## config.mk

```make
export PLATFORM = asap7
export DESIGN_NAME = ram_port_master
export DESIGN_NICKNAME = d
export VERILOG_FILES = /design/src/rtl/ram_port_master_pkg.sv /design/src/rtl/ram_rsp_fifo.sv /design/src/rtl/ram_port_master.sv
export SDC_FILE = /design/constraint.sdc
export NUM_CORES = 1
export LEC_CHECK = 0
export BUFFER_PORTS_ARGS = -buffer_cell BUFx2_ASAP7_75t_R
export CAP_MARGIN = 20
export CORE_UTILIZATION = 45
export CORNER = BC
export CTS_BUF_LIST = BUFx4_ASAP7_75t_R BUFx8_ASAP7_75t_R
export CTS_CLUSTER_DIAMETER = 25
export CTS_CLUSTER_SIZE = 28
export DETAILED_ROUTE_END_ITERATION = 10
export PLACE_DENSITY_LB_ADDON = 0.1
export SETUP_SLACK_MARGIN = 30.0
export SYNTH_ARGS = -nofsm -noshare
export SYNTH_HDL_FRONTEND = slang
export SYNTH_SLANG_ARGS = --single-unit
```

## constraint.sdc

```tcl
# times in ps, capacitances in fF
create_clock -name CLK -period 178 [get_ports CLK]
set_input_delay 35.6 -clock CLK [delete_from_list [all_inputs] [get_ports CLK]]
set_output_delay 35.6 -clock CLK [all_outputs]
set_load 2 [all_outputs]
```

## src/rtl/ram_port_master_pkg.sv

```systemverilog
// ram_port_master_pkg -- shared types and constants for ram_port_master.
//   state_e        : top-level FSM state (CLEAR sweeps the RAM, RUN serves requests)
//   RSP_FIFO_DEPTH : depth of the read-response buffer
package ram_port_master_pkg;

  typedef enum logic {
    CLEAR = 1'b0,
    RUN   = 1'b1
  } state_e;

  localparam int RSP_FIFO_DEPTH = 2;

endpackage

```

## src/rtl/ram_rsp_fifo.sv

```systemverilog
// ram_rsp_fifo -- 2-entry response FIFO, storage reset to zero.
// Ports:
//   clk, rst_n : clock, async active-low reset
//   push, din  : write one entry (caller guarantees not full unless popping)
//   pop        : drop the head (caller guarantees not empty)
//   dout       : head entry
//   count      : occupancy 0..2
module ram_rsp_fifo
  import ram_port_master_pkg::*;
#(
  parameter int DATA_WIDTH = 8
) (
  input  logic                  clk,
  input  logic                  rst_n,
  input  logic                  push,
  input  logic [DATA_WIDTH-1:0] din,
  input  logic                  pop,
  output logic [DATA_WIDTH-1:0] dout,
  output logic [1:0]            count
);

  logic [RSP_FIFO_DEPTH-1:0][DATA_WIDTH-1:0] mem;
  logic                                      rd_ptr;
  logic                                      wr_ptr;
  logic [1:0]                                cnt_r;

  // With two slots, a full FIFO has wr_ptr == rd_ptr; a simultaneous
  // push+pop writes into the slot being vacated, which becomes the tail.
  always_ff @(posedge clk or negedge rst_n) begin
    if (!rst_n) begin
      mem    <= '0;
      rd_ptr <= 1'b0;
      wr_ptr <= 1'b0;
      cnt_r  <= 2'd0;
    end else begin
      if (push) begin
        mem[wr_ptr] <= din;
        wr_ptr      <= ~wr_ptr;
      end
      if (pop) rd_ptr <= ~rd_ptr;
      case ({push, pop})
        2'b10:   cnt_r <= cnt_r + 2'd1;
        2'b01:   cnt_r <= cnt_r - 2'd1;
        default: cnt_r <= cnt_r;
      endcase
    end
  end

  assign dout  = mem[rd_ptr];
  assign count = cnt_r;

endmodule

```

## src/rtl/ram_port_master.sv

```systemverilog
// ram_port_master -- request/response front end for a single-port RAM with
// registered read address (RAM_Q valid the cycle after the address).
// Optional clear sweep: define RAM_PORT_MASTER_CLEAR_EN to zero all RAM_DEPTH
// words after every reset before requests are accepted.
// Ports:
//   CLK, RST                          : clock, async active-low reset
//   REQ_VALID/READY/WE/ADDR/D         : request channel (write or read)
//   RSP_VALID/READY, RSP_Q            : in-order read responses
//   RAM_ADDR/D/WE, RAM_Q              : RAM port
//   BUSY                              : clear sweep in progress
module ram_port_master
  import ram_port_master_pkg::*;
#(
  parameter int DATA_WIDTH = 8,
  parameter int ADDR_WIDTH = 4,
  parameter int RAM_DEPTH  = 1 << ADDR_WIDTH
) (
  input  logic                  CLK,
  input  logic                  RST,
  input  logic                  REQ_VALID,
  output logic                  REQ_READY,
  input  logic                  REQ_WE,
  input  logic [ADDR_WIDTH-1:0] REQ_ADDR,
  input  logic [DATA_WIDTH-1:0] REQ_D,
  output logic                  RSP_VALID,
  input  logic                  RSP_READY,
  output logic [DATA_WIDTH-1:0] RSP_Q,
  output logic [ADDR_WIDTH-1:0] RAM_ADDR,
  output logic [DATA_WIDTH-1:0] RAM_D,
  output logic                  RAM_WE,
  input  logic [DATA_WIDTH-1:0] RAM_Q,
  output logic                  BUSY
);

  logic       run;
  logic       rd_pending;
  logic       rd_ok;
  logic       rd_acc;
  logic       pop;
  logic [1:0] fifo_count;

`ifdef RAM_PORT_MASTER_CLEAR_EN
  localparam logic [ADDR_WIDTH-1:0] CLR_LAST = ADDR_WIDTH'(RAM_DEPTH - 1);

  state_e                state;
  logic [ADDR_WIDTH-1:0] clr_cnt;

  always_ff @(posedge CLK or negedge RST) begin
    if (!RST) begin
      state   <= CLEAR;
      clr_cnt <= '0;
    end else if (state == CLEAR) begin
      if (clr_cnt == CLR_LAST) state <= RUN;
      else                     clr_cnt <= clr_cnt + 1'b1;
    end
  end

  assign run  = (state == RUN);
  assign BUSY = (state == CLEAR);
`else
  assign run  = 1'b1;
  assign BUSY = 1'b0;
`endif

  assign RSP_VALID = (fifo_count != 2'd0);
  assign pop       = RSP_VALID & RSP_READY;

  // Reserve a FIFO slot for every read in flight; a pop this cycle frees one,
  // hence the combinational RSP_READY -> REQ_READY path.
  assign rd_ok = ({1'b0, fifo_count} + {2'b00, rd_pending}) < (3'd2 + {2'b00, pop});

  // RST gates the handshake so nothing is accepted while reset is held.
  assign REQ_READY = RST & run & (REQ_WE | rd_ok);
  assign rd_acc    = REQ_VALID & REQ_READY & ~REQ_WE;

  always_comb begin
    RAM_ADDR = REQ_ADDR;
    RAM_D    = REQ_D;
    RAM_WE   = REQ_VALID & REQ_READY & REQ_WE;
`ifdef RAM_PORT_MASTER_CLEAR_EN
    if (!run) begin
      RAM_ADDR = clr_cnt;
      RAM_D    = '0;
      RAM_WE   = RST;
    end
`endif
  end

  // One-stage read valid pipe: RAM_Q carries the data the cycle after accept.
  always_ff @(posedge CLK or negedge RST) begin
    if (!RST) rd_pending <= 1'b0;
    else      rd_pending <= rd_acc;
  end

  ram_rsp_fifo #(
    .DATA_WIDTH(DATA_WIDTH)
  ) u_fifo (
    .clk  (CLK),
    .rst_n(RST),
    .push (rd_pending),
    .din  (RAM_Q),
    .pop  (pop),
    .dout (RSP_Q),
    .count(fifo_count)
  );

endmodule

```

## asap7_excerpts/config.mk

```make
# From asap7/config.mk (excerpt)
# The design's config.mk overrides what is set with ?=.
export DONT_USE_CELLS          = *x1p*_ASAP7* *xp*_ASAP7*
export DONT_USE_CELLS          += SDF* ICG*
export PLACE_DENSITY ?= 0.60
export MIN_ROUTING_LAYER       ?= M2
export MIN_CLK_ROUTING_LAYER   ?= M4
export MAX_ROUTING_LAYER       ?= M7
```

## asap7_excerpts/tech.lef

```lef
# From asap7/lef/asap7_tech_1x_201209.lef (excerpt)
LAYER M1
  TYPE ROUTING ;
  DIRECTION VERTICAL ;
  PITCH 0.036 ;
  WIDTH 0.018 ;
END M1
LAYER M2
  TYPE ROUTING ;
  DIRECTION HORIZONTAL ;
  WIDTH 0.018 ;
  PITCH 0.045 0.036 ;
END M2
LAYER M3
  TYPE ROUTING ;
  DIRECTION VERTICAL ;
  PITCH 0.036 ;
  WIDTH 0.018 ;
END M3
LAYER M4
  TYPE ROUTING ;
  DIRECTION HORIZONTAL ;
  PITCH 0.048 ;
  WIDTH 0.024 ;
END M4
LAYER M5
  TYPE ROUTING ;
  DIRECTION VERTICAL ;
  PITCH 0.048 ;
  WIDTH 0.024 ;
END M5
LAYER M6
  TYPE ROUTING ;
  DIRECTION HORIZONTAL ;
  PITCH 0.064 ;
  WIDTH 0.032 ;
END M6
LAYER M7
  TYPE ROUTING ;
  DIRECTION VERTICAL ;
  PITCH 0.064 ;
  WIDTH 0.032 ;
  TYPE ROUTING ;
  DIRECTION VERTICAL ;
END M7
# From asap7/lef/asap7sc7p5t_28_R_1x_220121a.lef (excerpt)
SITE asap7sc7p5t
  CLASS CORE ;
  SIZE 0.054 BY 0.270 ;
END asap7sc7p5t
```

## asap7_excerpts/setRC.tcl

```tcl
# From asap7/setRC.tcl (excerpt)
# Resistance in kohm and capacitance in fF, per um of wire. Final timing uses extracted values instead.
set_layer_rc -layer M2 -resistance 4.62311E-02 -capacitance 1.84542E-01
set_layer_rc -layer M3 -resistance 3.63251E-02 -capacitance 1.53955E-01
set_layer_rc -layer M4 -resistance 2.03083E-02 -capacitance 1.89434E-01
set_layer_rc -layer M5 -resistance 1.93005E-02 -capacitance 1.71593E-01
set_layer_rc -layer M6 -resistance 1.18619E-02 -capacitance 1.76146E-01
set_layer_rc -layer M7 -resistance 1.25311E-02 -capacitance 1.47030E-01
set_wire_rc -signal -resistance 3.23151E-02 -capacitance 1.73323E-01
set_wire_rc -clock -resistance 5.13971E-02 -capacitance 1.44549E-01
```

## asap7_excerpts/cells.lib

```liberty
/* An excerpt, not the whole library; the values are those that the flow read. Cells: for some kinds
   of gate, the type with the most total area after synthesis of run 1. It also covers part of the
   worst setup path after synthesis of run 1. Delay tables are given for some arcs of that path, cut
   to the rows and columns near its slews and loads. Where several tables fit an arc's edges, the
   slowest sets its delay; tables that set no delay on this path are left out. All files have the
   units and conditions of the first. Everything else is left out. */
/* asap7/lib/NLDM/asap7sc7p5t_AO_RVT_FF_nldm_211120.lib.gz */
library (asap7sc7p5t_AO_RVT_FF_nldm_211120) {
  delay_model : table_lookup;
  capacitive_load_unit (1,ff);
  leakage_power_unit : "1pW";
  time_unit : "1ps";
  voltage_unit : "1V";
  input_threshold_pct_fall : 50;
  input_threshold_pct_rise : 50;
  nom_temperature : 0;
  nom_voltage : 0.77;
  output_threshold_pct_fall : 50;
  output_threshold_pct_rise : 50;
  slew_lower_threshold_pct_fall : 10;
  slew_lower_threshold_pct_rise : 10;
  slew_upper_threshold_pct_fall : 90;
  slew_upper_threshold_pct_rise : 90;
  operating_conditions (PVT_0P77V_0C) {
    process : 1;
    temperature : 0;
    voltage : 0.77;
  }
  lu_table_template (delay_template_7x7_x1) {
    variable_1 : input_net_transition;
    variable_2 : total_output_net_capacitance;
  }
  cell (AO21x1_ASAP7_75t_R) {
    area : 0.08748;
    leakage_power () {
      value : 82.0151;
    }
    pin (Y) {
      direction : output;
      function : "(A1 * A2) + (B)";
    }
    pin (A1) {
      direction : input;
      capacitance : 0.620008;
    }
    pin (A2) {
      direction : input;
      capacitance : 0.634173;
    }
    pin (B) {
      direction : input;
      capacitance : 0.634463;
    }
  }
  cell (AO22x2_ASAP7_75t_R) {
    area : 0.1458;
    pin (Y) {
      direction : output;
      function : "(A1 * A2) + (B1 * B2)";
      timing () {
        related_pin : "B1";
        timing_sense : positive_unate;
        timing_type : combinational;
        when : "(!A1 * A2 * B2)";
        cell_fall (delay_template_7x7_x1) {
          index_1 ("5, 10, 20");
          index_2 ("1.44, 2.88");
          values ( \
            "18.8397, 21.364", \
            "20.2553, 22.7792", \
            "23.4499, 25.9572" \
          );
        }
      }
    }
    pin (A1) {
      direction : input;
      capacitance : 0.572704;
    }
    pin (A2) {
      direction : input;
      capacitance : 0.622443;
    }
    pin (B1) {
      direction : input;
      capacitance : 0.609381;
    }
    pin (B2) {
      direction : input;
      capacitance : 0.648766;
    }
  }
}
/* asap7/lib/NLDM/asap7sc7p5t_INVBUF_RVT_FF_nldm_220122.lib.gz */
library (asap7sc7p5t_INVBUF_RVT_FF_nldm_211120) {
  cell (BUFx2_ASAP7_75t_R) {
    area : 0.0729;
    leakage_power () {
      value : 86.9786;
    }
    pin (Y) {
      direction : output;
      function : "A";
    }
    pin (A) {
      direction : input;
      capacitance : 0.577042;
    }
  }
}
/* asap7/lib/NLDM/asap7sc7p5t_OA_RVT_FF_nldm_211120.lib.gz */
library (asap7sc7p5t_OA_RVT_FF_nldm_211120) {
  lu_table_template (delay_template_7x7_x1) {
    variable_1 : input_net_transition;
    variable_2 : total_output_net_capacitance;
  }
  cell (OA21x2_ASAP7_75t_R) {
    area : 0.10206;
    leakage_power () {
      value : 118.393;
    }
    pin (Y) {
      direction : output;
      function : "(A1 * B) + (A2 * B)";
      timing () {
        related_pin : "A2";
        timing_sense : positive_unate;
        timing_type : combinational;
        cell_fall (delay_template_7x7_x1) {
          index_1 ("10, 20");
          index_2 ("1.44, 2.88, 5.76");
          values ( \
            "18.2879, 20.7219, 24.8418", \
            "21.2878, 23.7336, 27.8441" \
          );
        }
      }
    }
    pin (A1) {
      direction : input;
      capacitance : 0.618357;
    }
    pin (A2) {
      direction : input;
      capacitance : 0.64849;
    }
    pin (B) {
      direction : input;
      capacitance : 0.636321;
    }
  }
}
/* asap7/lib/NLDM/asap7sc7p5t_SIMPLE_RVT_FF_nldm_211120.lib.gz */
library (asap7sc7p5t_SIMPLE_RVT_FF_nldm_250407) {
  lu_table_template (delay_template_7x7) {
    variable_1 : input_net_transition;
    variable_2 : total_output_net_capacitance;
  }
  cell (OR2x2_ASAP7_75t_R) {
    area : 0.08748;
    pin (Y) {
      direction : output;
      function : "(A) + (B)";
      timing () {
        related_pin : "A";
        timing_sense : positive_unate;
        timing_type : combinational;
        cell_fall (delay_template_7x7) {
          index_1 ("20, 40, 80");
          index_2 ("1.44, 2.88");
          values ( \
            "20.041, 22.4971", \
            "23.4809, 26.0188", \
            "28.4383, 31.1127" \
          );
        }
      }
    }
    pin (A) {
      direction : input;
      capacitance : 0.574119;
    }
    pin (B) {
      direction : input;
      capacitance : 0.572042;
    }
  }
}
/* asap7/lib/NLDM/asap7sc7p5t_SEQ_RVT_FF_nldm_220123.lib */
library (asap7sc7p5t_SEQ_RVT_FF_nldm_220123) {
  lu_table_template (delay_template_7x7) {
    variable_1 : input_net_transition;
    variable_2 : total_output_net_capacitance;
  }
  cell (DFFASRHQNx1_ASAP7_75t_R) {
    area : 0.37908;
    leakage_power () {
      value : 190.671;
    }
    pin (QN) {
      direction : output;
      function : "IQN";
      timing () {
        related_pin : "CLK";
        timing_sense : non_unate;
        timing_type : rising_edge;
        cell_fall (delay_template_7x7) {
          index_1 ("5, 10");
          index_2 ("2.88, 5.76");
          values ( \
            "46.7566, 56.3899", \
            "48.2945, 57.9249" \
          );
        }
      }
    }
    pin (CLK) {
      direction : input;
      capacitance : 0.503152;
    }
    pin (D) {
      direction : input;
      capacitance : 0.623429;
    }
    pin (RESETN) {
      direction : input;
      capacitance : 0.802909;
    }
    pin (SETN) {
      direction : input;
      capacitance : 1.16446;
    }
    ff (IQN,IQNN) {
      clear : "!SETN";
      clocked_on : "CLK";
      next_state : "!D";
      preset : "!RESETN";
    }
  }
}
```

== Word-level counts from Yosys, hierarchy flattened ==
Cells that the tools add are included.
Widths: inputs -> output; s select.

* Add/subtract/negate cells: 4
* Magnitude comparators: 4
* Eq/ne operators: 2
* Multiplexer cells: 6
* Bitwise logic cells: 9
* Reduce and logical (&&, ||, !) cells: 3

{| class="wikitable"
|+ Operators with widths
! operator !! number
|-
| $mux 8 || 3
|-
| $bwmux 16 || 1
|-
| $demux 8 s1 || 1
|-
| $and 1x1->1 || 5
|-
| $lt 1x2->1 const B || 2
|-
| $pmux 2 s2 || 1
|-
| $reduce_bool 2->1 || 2
|-
| $add 2x1->3 || 1
|-
| $add 2x1->3 const A || 1
|-
| $lt 3x3->1 || 1
|-
| $not 1->1 || 3
|-
| $add 2x1->2 const B || 1
|-
| $eq 2x1->1 const B || 1
|-
| $eq 2x2->1 const B || 1
|-
| $sub 2x1->2 const B || 1
|-
| $ge 1x1->1 const B || 1
|-
| $logic_and 1x1->1 || 1
|-
| $or 1x1->1 || 1
|}

* Flip-flop bits (word level): 21
* Bits of input ports: 25
* Output and inout port bits: 24
* Word-level logic and storage cells: 34

== Longest topological paths before layout ==
Gate-level depths: netlist of run 1.

* Depth after elaboration: 8
* Gate-level depth with buffers: 4
* Depth with buffers taken out: 3

== Hierarchy ==
From an unflattened synthesis of run 1, not the netlist that was laid out.

* Cells, all modules: 131
* Area total of the unflattened synthesis: 17.933 um^2

{| class="wikitable"
|+ By module, submodules not included
! module !! times used !! cells each !! area each (um^2) !! seq. area each (um^2)
|-
| ram_rsp_fifo || 1 || 100 || 15.192 || 7.582
|-
| ram_port_master || 1 || 31 || 2.741 || 0.379
|}

== Worst setup path after synthesis of run 1 ==
No wires, ideal clock.

* Kind: register -> output
* Start: register u_fifo.cnt_r[0], in the netlist u_fifo.count[0]
* End: output REQ_READY
* Arrival: 111.1 ps
* Required time: 142.4 ps
* Slack: 31.3 ps
* Cell stages (with the launch flop): 4
* Path buffers: 0
* Cell sequence: DFFASRHQNx1 OR2x2 AO22x2 OA21x2

* Cells in the longest elaborated chain, start to end: 6
* Elaborated cells between the ends (all ways): 7
* Classes of those cells: 2 x add/sub; 1 x order compare; 3 x bitwise; 1 x reduce/logical

{| class="wikitable"
|+ Ends and longest elaborated chain
! item !! line !! RTL
|-
| from (decl) || ram_rsp_fifo.sv:25 || <nowiki>logic [1:0] cnt_r;</nowiki>
|-
| from (signal assigned) || ram_rsp_fifo.sv:42 || <nowiki>2'b10: cnt_r <= cnt_r + 2'd1;</nowiki>
|-
| from (signal assigned) || ram_rsp_fifo.sv:43 || <nowiki>2'b01: cnt_r <= cnt_r - 2'd1;</nowiki>
|-
| from (signal assigned) || ram_rsp_fifo.sv:44 || <nowiki>default: cnt_r <= cnt_r;</nowiki>
|-
| $reduce_bool 2->1 || ram_port_master.sv:65 || <nowiki>assign RSP_VALID = (fifo_count != 2'd0);</nowiki>
|-
| $and 1x1->1 || ram_port_master.sv:66 || <nowiki>assign pop = RSP_VALID & RSP_READY;</nowiki>
|-
| $add 2x1->3 || ram_port_master.sv:70 || <nowiki>assign rd_ok = ({1'b0, fifo_count} + {2'b00, rd_pending}) < (3'd2 + {2'b00, pop});</nowiki>
|-
| $lt 3x3->1 (*) || ram_port_master.sv:70 ||
|-
| $or 1x1->1 (*) || ram_port_master.sv:73 || <nowiki>assign REQ_READY = RST & run & (REQ_WE | rd_ok);</nowiki>
|-
| $and 1x1->1 (*) || ram_port_master.sv:73 ||
|-
| to (decl) || ram_port_master.sv:21 || <nowiki>output logic REQ_READY,</nowiki>
|}

Every way passes the cells marked *; elsewhere a longest branch is shown, timed or not.

== Worst setup path in the final report of run 1 ==
Ends and elaborated chain as after synthesis.

== Use of the excerpt's cells after synthesis of run 1 ==
{| class="wikitable"
|+ Instances and area
! cell type !! number !! area of all instances (um^2)
|-
| DFFASRHQNx1 || 21 || 7.961
|-
| AO21x1 || 15 || 1.312
|-
| OA21x2 || 12 || 1.225
|-
| BUFx2 || 13 || 0.948
|-
| OR2x2 || 2 || 0.175
|-
| AO22x2 || 1 || 0.146
|-
| other types (18) || 61 || 4.913
|-
| total || 125 || 16.680
|}

== Worst setup path after synthesis of run 1, arc by arc ==
No wires, ideal clock.

* Kind: register -> output
* Launch clock arrival: 0.0 ps

{| class="wikitable"
|+ Arcs
! cell type !! timing arc !! edge in and out !! input transition (ps) !! fanout !! load capacitance (fF) !! arc delay (ps) !! output arrival (ps)
|-
| DFFASRHQNx1 || CLK->QN || rise->fall || 0.0 || 5 || 3.89 || 48.6 || 48.6
|-
| OR2x2 || A->Y || fall->fall || 31.6 || 2 || 1.23 || 21.7 || 70.3
|-
| AO22x2 || B1->Y || fall->fall || 8.0 || 3 || 2.35 || 21.3 || 91.6
|-
| OA21x2 || A2->Y || fall->fall || 10.9 || 1 || 2.00 || 19.5 || 111.1
|}

* Arrival: 111.1 ps
* Required time: 142.4 ps
* Slack: 31.3 ps

==> summary.txt, run 1 <==
Run status
  • Outcome: finished with violations
  • Failing checks: setup timing

Global route
  • Largest net degree at the start of global routing: 19
  • Vias in the first global route: 1,152
  • Global-route wire length before repair: between 500 and 600 µm
  • GR Util All Layers: 6.18%
  • Grt ovf: 0

Worst hold path
  • HP Class: in2reg
  • WHS Endpoint: rd_pending
  • Hold path depth: 2
  • Min-delay src: REQ_VALID

Placed design
  • Dpl hpwl: 223 µm
  • Placement Cell Area: approximately 20 µm²
  • Port-buffer cells: 23
  • Placed Cells incl. Taps: 200
  • Routability cong.: between 0.4 and 0.5
  • Setup WS pre-CTS: approximately 14 ps

Setup path
  • Setup crit end kind: primary output
  • CP max-delay cell: DFFASRHQNx1
  • Worst r2r path cells: 5
  • Top delay family on crit path: flip-flops
  • R2R setup slack: about 40 ps
  • Critical path class: reg2out
  • CP startpoint kind: flip-flop
  • Worst EP required: approximately 140 ps
  • CP max FO: 3
  • CP Data Arrival Time: about 160 ps
  • R2r startpoint: u_fifo.count[0]
  • FF-to-FF End: u_fifo.count[0]
  • CP bufs+invs: 1
  • CP Cell Sequence: OR2x2, AO22x2, OA21x2, BUFx3
  • Slowest stage delay, CP: roughly 48 ps

Finish
  • Final Util: between 50 and 60%
  • Design area: roughly 21 µm²
  • Antenna Cells: 0
  • Area Growth Syn to Fin: 26.4%
  • Most frequent cells in the layout: DFFASRHQNx1, TIEHIx1, BUFx2
  • Share of cells above drive strength 1: 42.4%
  • Layout Cells excl Fill: around 210
  • Fillers: 220
  • Nets@finish: between 150 and 200

Pwr
  • P_sw: ~300 µW
  • P_leak: roughly 11 nW
  • Clock power share: a little under an eighth
  • Switching share of power: between 30% and 40%
  • Comb power frac: between 50% and 60%
  • Cell Pwr Density: slightly above 40,000 mW/mm²
  • Int Pwr: 570 µW
  • Peak supply drop: roughly 0.0093 V
  • Sequential power share: about 38%

Timing
  • Setup ws final: -16.0 ps
  • Max-slew violations: 0
  • Fin Clk Skew: approximately 1.8 ps
  • Tcrit/Tclk final: 109%
  • FMAX: ~5200 MHz
  • RSZ-0062 raised after global routing: true
  • Slew headroom: between 80% and 90%
  • Final Hold Viols: 0
  • Worst slew pin tran: about 42 ps
  • Final hold slack: just over 8 ps
  • Setup violations, final: 9
  • Tmin final: just under 200 ps

Detailed routing
  • Wire length per cell: 1.50 µm
  • Wire length on M3: 159 µm
  • Antenna-violating nets left: 0
  • Routed length on M4: roughly 25 µm
  • WL M2: 109 µm
  • Initial drt markers: 3
  • Drt pass-1 iters: 3
  • Total routed wirelength: roughly 320 µm
  • DR vias/cell: between 5 and 6
  • Drt drc: 0
  • Vias: ~1,200

Clock network
  • Clk Latency, worst-skew pair: around 39 ps
  • # H-tree levels: 1
  • CTS buffer count: 3
  • Root Driver: BUFx4
  • CTS sink cnt: 21
  • CTS tree: done
  • Clk slew on worst S/H paths: between 15 and 20 ps
  • Longest Clk Path Bufs: 2

Synth
  • Count of cell types in the netlist: 24
  • Post-synthesis sequential area ratio: between 40 and 50%
  • #FFs+latches synth: 21
  • Post-synthesis cell area: roughly 17 µm²
  • Yosys warns: 1
  • Synth Instances: roughly 130
  • Avg Inst Size Synth: around 0.13 µm²

Die
  • Core ar.: roughly 36 µm²
  • Row count: 22
  • Chip Width: ~8 µm
  • Initial Util: between 40% and 50%
  • Io pins: 49
  • Die Span Y: between 8 and 9 µm
  • Die area: between 60 and 70 µm²

Job
  • Max Cap Viol: 0
## cell families after synthesis
logic type	after synthesis	synth area share (%)
buffers and inverters	36	13.5
AND/OR/NAND/NOR	35	19.3
AO/OA/AOI/OAI	28	16.1
flip-flops	21	47.7
XOR/XNOR	3	2.88
other	2	0.524
## cells in the mapped netlist
cell         count  area (µm²)
AND3x1           9       0.787
NAND2x1         10       0.875
OR2x2            2       0.175
BUFx3            2       0.175
NOR2x2           1       0.146
XOR2x2           1       0.160
INVx3            1      0.0729
NAND2x2          1       0.146
TIELOx1          1      0.0437
BUFx4f           1       0.117
BUFx6f           1       0.146
OA21x2          12        1.22
INVx1           18       0.787
XNOR2x2          2       0.321
OR3x1            2       0.175
TIEHIx1          1      0.0437
BUFx2           13       0.948
NOR2x1           1      0.0875
OR4x1            1       0.102
AND2x2           7       0.612
DFFASRHQNx1     21        7.96
AO21x1          15        1.31
AO22x2           1       0.146
AND4x2           1       0.117
## metal layers
metal / GRT usage (%) / vias up / share of wire (%)
M6: 0.798 / 0 / 0.93
M1: - / 448 / -
M3: 12.8 / 52 / 50
M7: 0 / - / 0
M2: 11.5 / 619 / 34
M4: 2.31 / 33 / 7.8
M5: 3.21 / 8 / 6.9
## power by group through the flow
stage	combinational, mW	clock [mW]	sequential, mW
6_report	0.444	0.0990	0.327
5_1_grt	0.465	0.106	0.331
4_1_cts	0.445	0.101	0.327
3_5_place_dp	0.411	0	0.332
3_3_place_gp	0.409	0	0.331
2_1_floorplan	0.321	0	0.329
## timing repair
| item | in CTS | in global routing |
|---|---|---|
| pin swaps | 4 | 2 |
| gates resized for setup | 11 | 0 |
| hold buffers | 1 | 3 |
| endpoints found under the hold margin | 3 | 1 |
| setup buffers | 6 | 0 |
| endpoints found under the setup margin | 10 | 10 |
## registers in the layout, summed over array words and instances, names as in the netlist
name,count
rd_pending,1
u_fifo.count,2
u_fifo.mem,16
u_fifo.rd_ptr,1
u_fifo.wr_ptr,1
## stage by stage
stage          TNS, ps  power, mW
3_3_place_gp         0      0.740
4_1_cts          -61.2      0.873
5_1_grt           -101      0.903
6_report         -57.3      0.869
2_1_floorplan        0      0.650
3_5_place_dp         0      0.744
## layout make-up
type | count | area (µm²) | area share [%]
multi-input cells | 66 | 6.44 | 30.6
well taps | 44 | 1.28 | 6.09
clock buffers | 3 | 0.306 | 1.45
repair buffers | 38 | 3.21 | 15.2
flip-flops and latches | 21 | 7.96 | 37.8
tie cells | 22 | 0.962 | 4.56
inverters | 19 | 0.860 | 4.08
clock inverters | 1 | 0.0583 | 0.277
## worst max path at each step
| stage | startpoint | to | slack (ps) | cells past startpoint |
|---|---|---|---|---|
| 6_report | u_fifo.count[0] | REQ_READY | -16 | 4 |
| 5_1_grt | u_fifo.count[0] | REQ_READY | -20 | 4 |
| 4_1_cts | u_fifo.count[0] | REQ_READY | -17 | 4 |
| 3_5_place_dp | u_fifo.count[0] | REQ_READY | 14 | 4 |
| 3_3_place_gp | u_fifo.count[0] | REQ_READY | 17 | 4 |
| 2_1_floorplan | u_fifo.count[0] | REQ_READY | 31 | 3 |
## worst reg2reg max path, stage delays in order (launching register included)
cell         delay [ps]
DFFASRHQNx1          48
BUFx3                20
BUFx3                14
NAND2x1               9
OA21x2               16
XNOR2x2              20
No activity file was read; power rests on OpenSTA's default activity.
==> inputs of run 2 (changes only) <==
--- a/config.mk
+++ b/config.mk
@@ -7,7 +7,7 @@
 export LEC_CHECK = 0
 export BUFFER_PORTS_ARGS = -buffer_cell BUFx2_ASAP7_75t_R
 export CAP_MARGIN = 20
-export CORE_UTILIZATION = 45
+export CORE_UTILIZATION = 51
 export CORNER = BC
 export CTS_BUF_LIST = BUFx4_ASAP7_75t_R BUFx8_ASAP7_75t_R
 export CTS_CLUSTER_DIAMETER = 25
==> run 2 against run 1 <==
Effect of this change:
- worst setup slack improved by 1.2 ps
- critical path type unchanged
- the flow still finishes with violations (setup timing)
- total power rose by 6.2%
- sequential cell count did not move
- hold slack got worse by 0.72 ps
- clock power fell by 1%
==> summary.txt, run 2 (synthesized netlist as in run 1, its figures left out) <==
Run status
  • Outcome: finished with violations
  • Failing checks: setup timing

Finish
  • Most frequent cells in the layout: DFFASRHQNx1, TIEHIx1, INVx1
  • Largest register by flop count: u_fifo.mem
  • Fillers: 171
  • Max reg flops: 16
  • Antenna Cells: 0
  • Final Util: a little over two thirds
  • Area Growth Syn to Fin: 29.0%
  • Share of cells above drive strength 1: between 40% and 50%
  • Nets@finish: 195

Timing
  • Setup ws final: -14.8 ps
  • Max-slew violations: 0
  • Final hold slack: between 7 and 8 ps
  • Final Hold Viols: 0
  • Tcrit/Tclk final: 108%
  • Fin Clk Skew: 1.02 ps
  • Slew headroom: 76.4%
  • Tmin final: just under 200 ps
  • Worst slew pin tran: 75.6 ps
  • RSZ-0062 raised after global routing: true
  • FMAX: just over 5000 MHz
  • Setup violations, final: 9

Global route
  • Vias in the first global route: 1,168
  • GR peak layer: M3
  • Largest net degree at the start of global routing: 19
  • Global-route wire length before repair: ~500 µm
  • Grt ovf: 0
  • M3 usage: a little over an eighth
  • GR Util All Layers: ~6.6%
  • GR Util M2: 12.2%
  • Grt M4 use: under 10%

Detailed routing
  • Wire length per cell: approximately 1.5 µm
  • Routed length on M4: approximately 38 µm
  • Total routed wirelength: between 300 and 400 µm
  • Drt drc: 0
  • WL M2: roughly 110 µm
  • Initial drt markers: 5
  • Antenna-violating nets left: 0
  • Wire length on M3: 148 µm
  • DR vias/cell: 5.50
  • Drt pass-1 iters: 2
  • Vias: between 1,000 and 1,500

Clock network
  • CTS buffer count: 3
  • Longest Clk Path Bufs: 2
  • CTS tree: done
  • Clk slew on worst S/H paths: 16 ps
  • CTS sink cnt: 21
  • Root Driver: BUFx4
  • # H-tree levels: 1
  • Clk Latency, worst-skew pair: approximately 38 ps

Die
  • Chip Width: slightly below 8 µm
  • Core ar.: just over 30 µm²
  • Io pins: 49
  • Initial Util: 54.5%
  • Row count: 20
  • Die Span Y: 7.72 µm
  • Die area: approximately 60 µm²

Setup path
  • Worst EP required: roughly 140 ps
  • Setup crit end kind: primary output
  • Critical path class: reg2out
  • CP startpoint kind: flip-flop
  • CP max FO: 3
  • CP Data Arrival Time: approximately 160 ps

Placed design
  • Dpl hpwl: between 200 and 250 µm
  • Routability cong.: 0.504
  • Port-buffer cells: 23

Worst hold path
  • HP Class: in2reg

Job
  • Max Cap Viol: 0

Pwr
  • Cell Pwr Density: about 43,000 mW/mm²
  • P_leak: ~11 nW
  • Peak supply drop: ~0.023 V
==> run 2: cell types whose count changed in the layout (fill, tap and decap cells not counted), sizes merged <==
cell,delta
BUF,-1
==> run 2: area by class of cell <==
type / count / area, µm² / share of cell area, %
flip-flops and latches: 21 / 7.96 / 37.0
multi-input cells: 66 / 6.97 / 32.4
repair buffers: 37 / 3.24 / 15.0
well taps: 40 / 1.17 / 5.42
tie cells: 22 / 0.962 / 4.47
inverters: 19 / 0.860 / 4.00
clock buffers: 3 / 0.306 / 1.42
clock inverters: 1 / 0.0583 / 0.271
==> run 2: per-layer routing <==
metal / share of wire, % / up-vias
M1: - / 446
M2: 33 / 598
M3: 47 / 76
M4: 12 / 30
M5: 7.6 / 0
M6: 0 / 0
M7: 0 / -
==> run 2: path summary, 6_finish.rpt <==
kind	startpoint	to	slack [ps]	cells past startpoint
max reg2reg	u_fifo.count[0]	u_fifo.count[0]	32	6
max	u_fifo.count[0]	REQ_READY	-15	4
min reg2reg	u_fifo.mem[8]	u_fifo.mem[8]	48	2
min	REQ_VALID	rd_pending	8	2
min in group asynchronous	RST	rd_pending	16	3
max in group asynchronous	RST	u_fifo.rd_ptr	139	3
==> run 2: through the flow <==
| stage | instances | setup WS, ps | setup TNS, ps | power, mW | instance area, µm² |
|---|---|---|---|---|---|
| global placement | 196 | 16.8 | 0 | 0.734 | 19.4 |
| finish | 209 | -14.8 | -106 | 0.923 | 21.5 |
| CTS | 206 | -14.6 | -99.4 | 0.900 | 20.8 |
| detailed placement | 196 | 16.0 | 0 | 0.738 | 19.4 |
| global route | 209 | -19.0 | -149 | 0.955 | 21.5 |
| floorplan | 145 | 31.3 | 0 | 0.650 | 17.6 |
==> run 2: timing repair <==
item                                    in CTS  in global routing
hold buffers                                 1                  1
pin swaps                                    7                  8
hold endpoints to repair                     3                  3
endpoints found under the setup margin      10                 10
resized for setup                           16                 10
setup buffers                                4                  2
gates cloned                                 1                  0
==> run 2: power by group <==
| part | switching (mW) | leakage (nW) | internal, mW |
|---|---|---|---|
| Clock | 0.0553 | 0.261 | 0.0425 |
| Combinational | 0.201 | 8.65 | 0.268 |
| Sequential | 0.0758 | 2.39 | 0.281 |
==> run 2: critical path: stages, from the launching register on <==
cell	delay [ps]
DFFASRHQNx1	47
OR2x2	21
AO22x2	20
OA21x2	17
BUFx3	13
==> inputs of run 3 (changes only) <==
--- a/config.mk
+++ b/config.mk
@@ -5,14 +5,15 @@
 export SDC_FILE = /design/constraint.sdc
 export NUM_CORES = 1
 export LEC_CHECK = 0
-export BUFFER_PORTS_ARGS = -buffer_cell BUFx2_ASAP7_75t_R
 export CAP_MARGIN = 20
-export CORE_UTILIZATION = 51
+export CORE_MARGIN = 1.5
+export CORE_UTILIZATION = 55
 export CORNER = BC
-export CTS_BUF_LIST = BUFx4_ASAP7_75t_R BUFx8_ASAP7_75t_R
+export CTS_BUF_LIST = BUFx8_ASAP7_75t_R
 export CTS_CLUSTER_DIAMETER = 25
 export CTS_CLUSTER_SIZE = 28
 export DETAILED_ROUTE_END_ITERATION = 10
+export DONT_BUFFER_PORTS = 1
 export PLACE_DENSITY_LB_ADDON = 0.1
 export SETUP_SLACK_MARGIN = 30.0
 export SYNTH_ARGS = -nofsm -noshare
==> run 3 against run 2 <==
Effect of this change:
- combinational power fell by 22%
- die area rose by 21%
- clock skew fell by 0.15 ps
- final area fell by 10%
- largest power group unchanged
- largest cell class unchanged
- the flow still finishes with violations (setup timing)
- register-to-register slack improved by 6 ps
- first-iteration DRC count rose to 5.2 times the previous value
==> summary.txt, run 3 (synthesized netlist as in run 1, its figures left out) <==
Detailed routing
  • Initial drt markers: 26
  • Wire length on M3: roughly 130 µm
  • Drt drc: 0
  • Wire length per cell: ~1.5 µm
  • Vias: 1,010
  • Drt pass-1 iters: 4
  • WL M2: roughly 96 µm
  • Total routed wirelength: about 280 µm
  • DR vias/cell: 5.55
  • Antenna-violating nets left: 0
  • Routed length on M4: 31 µm

Run status
  • Outcome: finished with violations
  • Failing checks: setup timing

Placed design
  • Placement Cell Area: about 18 µm²
  • Setup WS pre-CTS: 27.2 ps
  • Routability cong.: 0.529
  • Port-buffer cells: 0
  • Dpl hpwl: ~210 µm

Die
  • Row count: 19
  • Chip Width: approximately 8.5 µm
  • Core ar.: about 28 µm²
  • Initial Util: roughly three fifths
  • Die area: around 72 µm²
  • Io pins: 49
  • Die Span Y: 8.51 µm

Finish
  • Nets@finish: 170
  • Max reg flops: 16
  • Antenna Cells: 0
  • Area Growth Syn to Fin: 15.6%
  • Most frequent cells in the layout: DFFASRHQNx1, TIEHIx1, INVx1
  • Share of cells above drive strength 1: between 30% and 40%
  • Largest register by flop count: u_fifo.mem
  • Design area: 19.3 µm²

Global route
  • Vias in the first global route: a little under 1,000
  • Global-route wire length before repair: roughly 440 µm
  • GR Util All Layers: between 4 and 5%
  • Largest net degree at the start of global routing: 22
  • Grt ovf: 0

Timing
  • FMAX: 5530 MHz
  • Tcrit/Tclk final: 102%
  • Final Hold Viols: 0
  • Total negative slack: -2.91 ps
  • Setup violations, final: 1
  • Slew headroom: approximately four fifths
  • Max-slew violations: 0
  • Worst slew pin tran: 66.8 ps
  • Setup ws final: -2.91 ps
  • Fin Clk Skew: approximately 0.87 ps
  • Tmin final: 181 ps
  • RSZ-0062 raised after global routing: true

Pwr
  • P_leak: between 9 and 10 nW
  • Int Pwr: about 550 µW
  • Cell Pwr Density: between 40,000 and 50,000 mW/mm²
  • P_sw: 299 µW
  • Sequential power share: around 41%
  • Comb power frac: a little over two fifths
  • Clock power share: between 10% and 20%
  • Tot Pwr: about 850 µW
  • Switching share of power: about a third
  • Peak supply drop: about 0.019 V

Setup path
  • CP bufs+invs: 0
  • Crit path depth: 3
  • Slowest stage delay, CP: between 50 and 60 ps
  • CP startpoint kind: flip-flop
  • Top delay family on crit path: flip-flops
  • Worst r2r path cells: 4
  • CP max FO: 4
  • Critical path class: reg2out
  • CP Data Arrival Time: ~150 ps
  • CP max-delay cell: DFFASRHQNx1
  • Setup crit end kind: primary output
  • Worst EP required: 142 ps
  • CP Cell Sequence: OR2x2, AO22x2, OA21x2

Clock network
  • Longest Clk Path Bufs: 2
  • Root Driver: BUFx8
  • CTS tree: done
  • CTS buffer count: 3
  • # H-tree levels: 1
  • Clk slew on worst S/H paths: 11 ps
  • CTS sink cnt: 21
  • Clk Latency, worst-skew pair: between 30 and 40 ps

Worst hold path
  • Hold path depth: 2
  • HP Class: in2reg

Job
  • Max Cap Viol: 0
==> run 3: cell count changes in the layout (fill, tap and decap cells not counted), moves of 3 or more <==
cell     change
BUFx8        +3
BUFx4        -3
NAND2x2      -5
BUFx2       -13
BUFx3       -10
NAND2x1      +5
==> run 3: final cells by class <==
type / instances / area, µm²
fillers: 143 / 8.70
multi-input cells: 66 / 6.68
tie cells: 22 / 0.962
well taps: 38 / 1.11
flip-flops and latches: 21 / 7.96
repair buffers: 12 / 1.12
clock inverters: 1 / 0.0583
clock buffers: 3 / 0.525
inverters: 19 / 0.860
==> run 3: path summary, 6_finish.rpt <==
check                           slack, ps            start             end
worst max-delay path                   -3  u_fifo.count[0]       REQ_READY
min in group asynchronous              10              RST   u_fifo.mem[0]
worst min-delay path                    3           REQ_WE      rd_pending
max in group asynchronous             154              RST  u_fifo.mem[11]
worst min register to register         48   u_fifo.mem[13]  u_fifo.mem[13]
worst max register to register         38       rd_pending   u_fifo.mem[8]
==> run 3: what timing repair did <==
action	CTS	global route
pin swaps	4	3
resized for setup	2	5
hold endpoints to repair	21	1
hold buffers	2	1
setup buffers	2	3
endpoints found under the setup margin	9	10
==> run 3: power by group through the flow <==
stage	registers, mW	clock network, mW	logic (mW)
after floorplan	0.329	0	0.321
after global placement	0.338	0	0.327
after detailed placement	0.340	0	0.329
after CTS	0.339	0.137	0.349
after global routing	0.350	0.141	0.385
final	0.345	0.136	0.366
==> run 3: per-stage QoR <==
stage / util (%) / instances / hold slack [ps]
3_3_place_gp: 63.0 / 170 / 19.2
4_1_cts: 66.6 / 178 / 0.192
6_report: 68.9 / 182 / 3.11
2_1_floorplan: - / 145 / 18.7
3_5_place_dp: 63.0 / 170 / 19.3
5_1_grt: 68.9 / 182 / 3.10
==> run 3: metal layers <==
layer	track usage (%)	vias to the layer above	part of all wire, %
M7	0	-	0
M6	0	0	0
M5	2.98	0	10
M4	2.52	39	11
M3	8.98	50	44
M2	9.76	525	34
M1	-	396	-
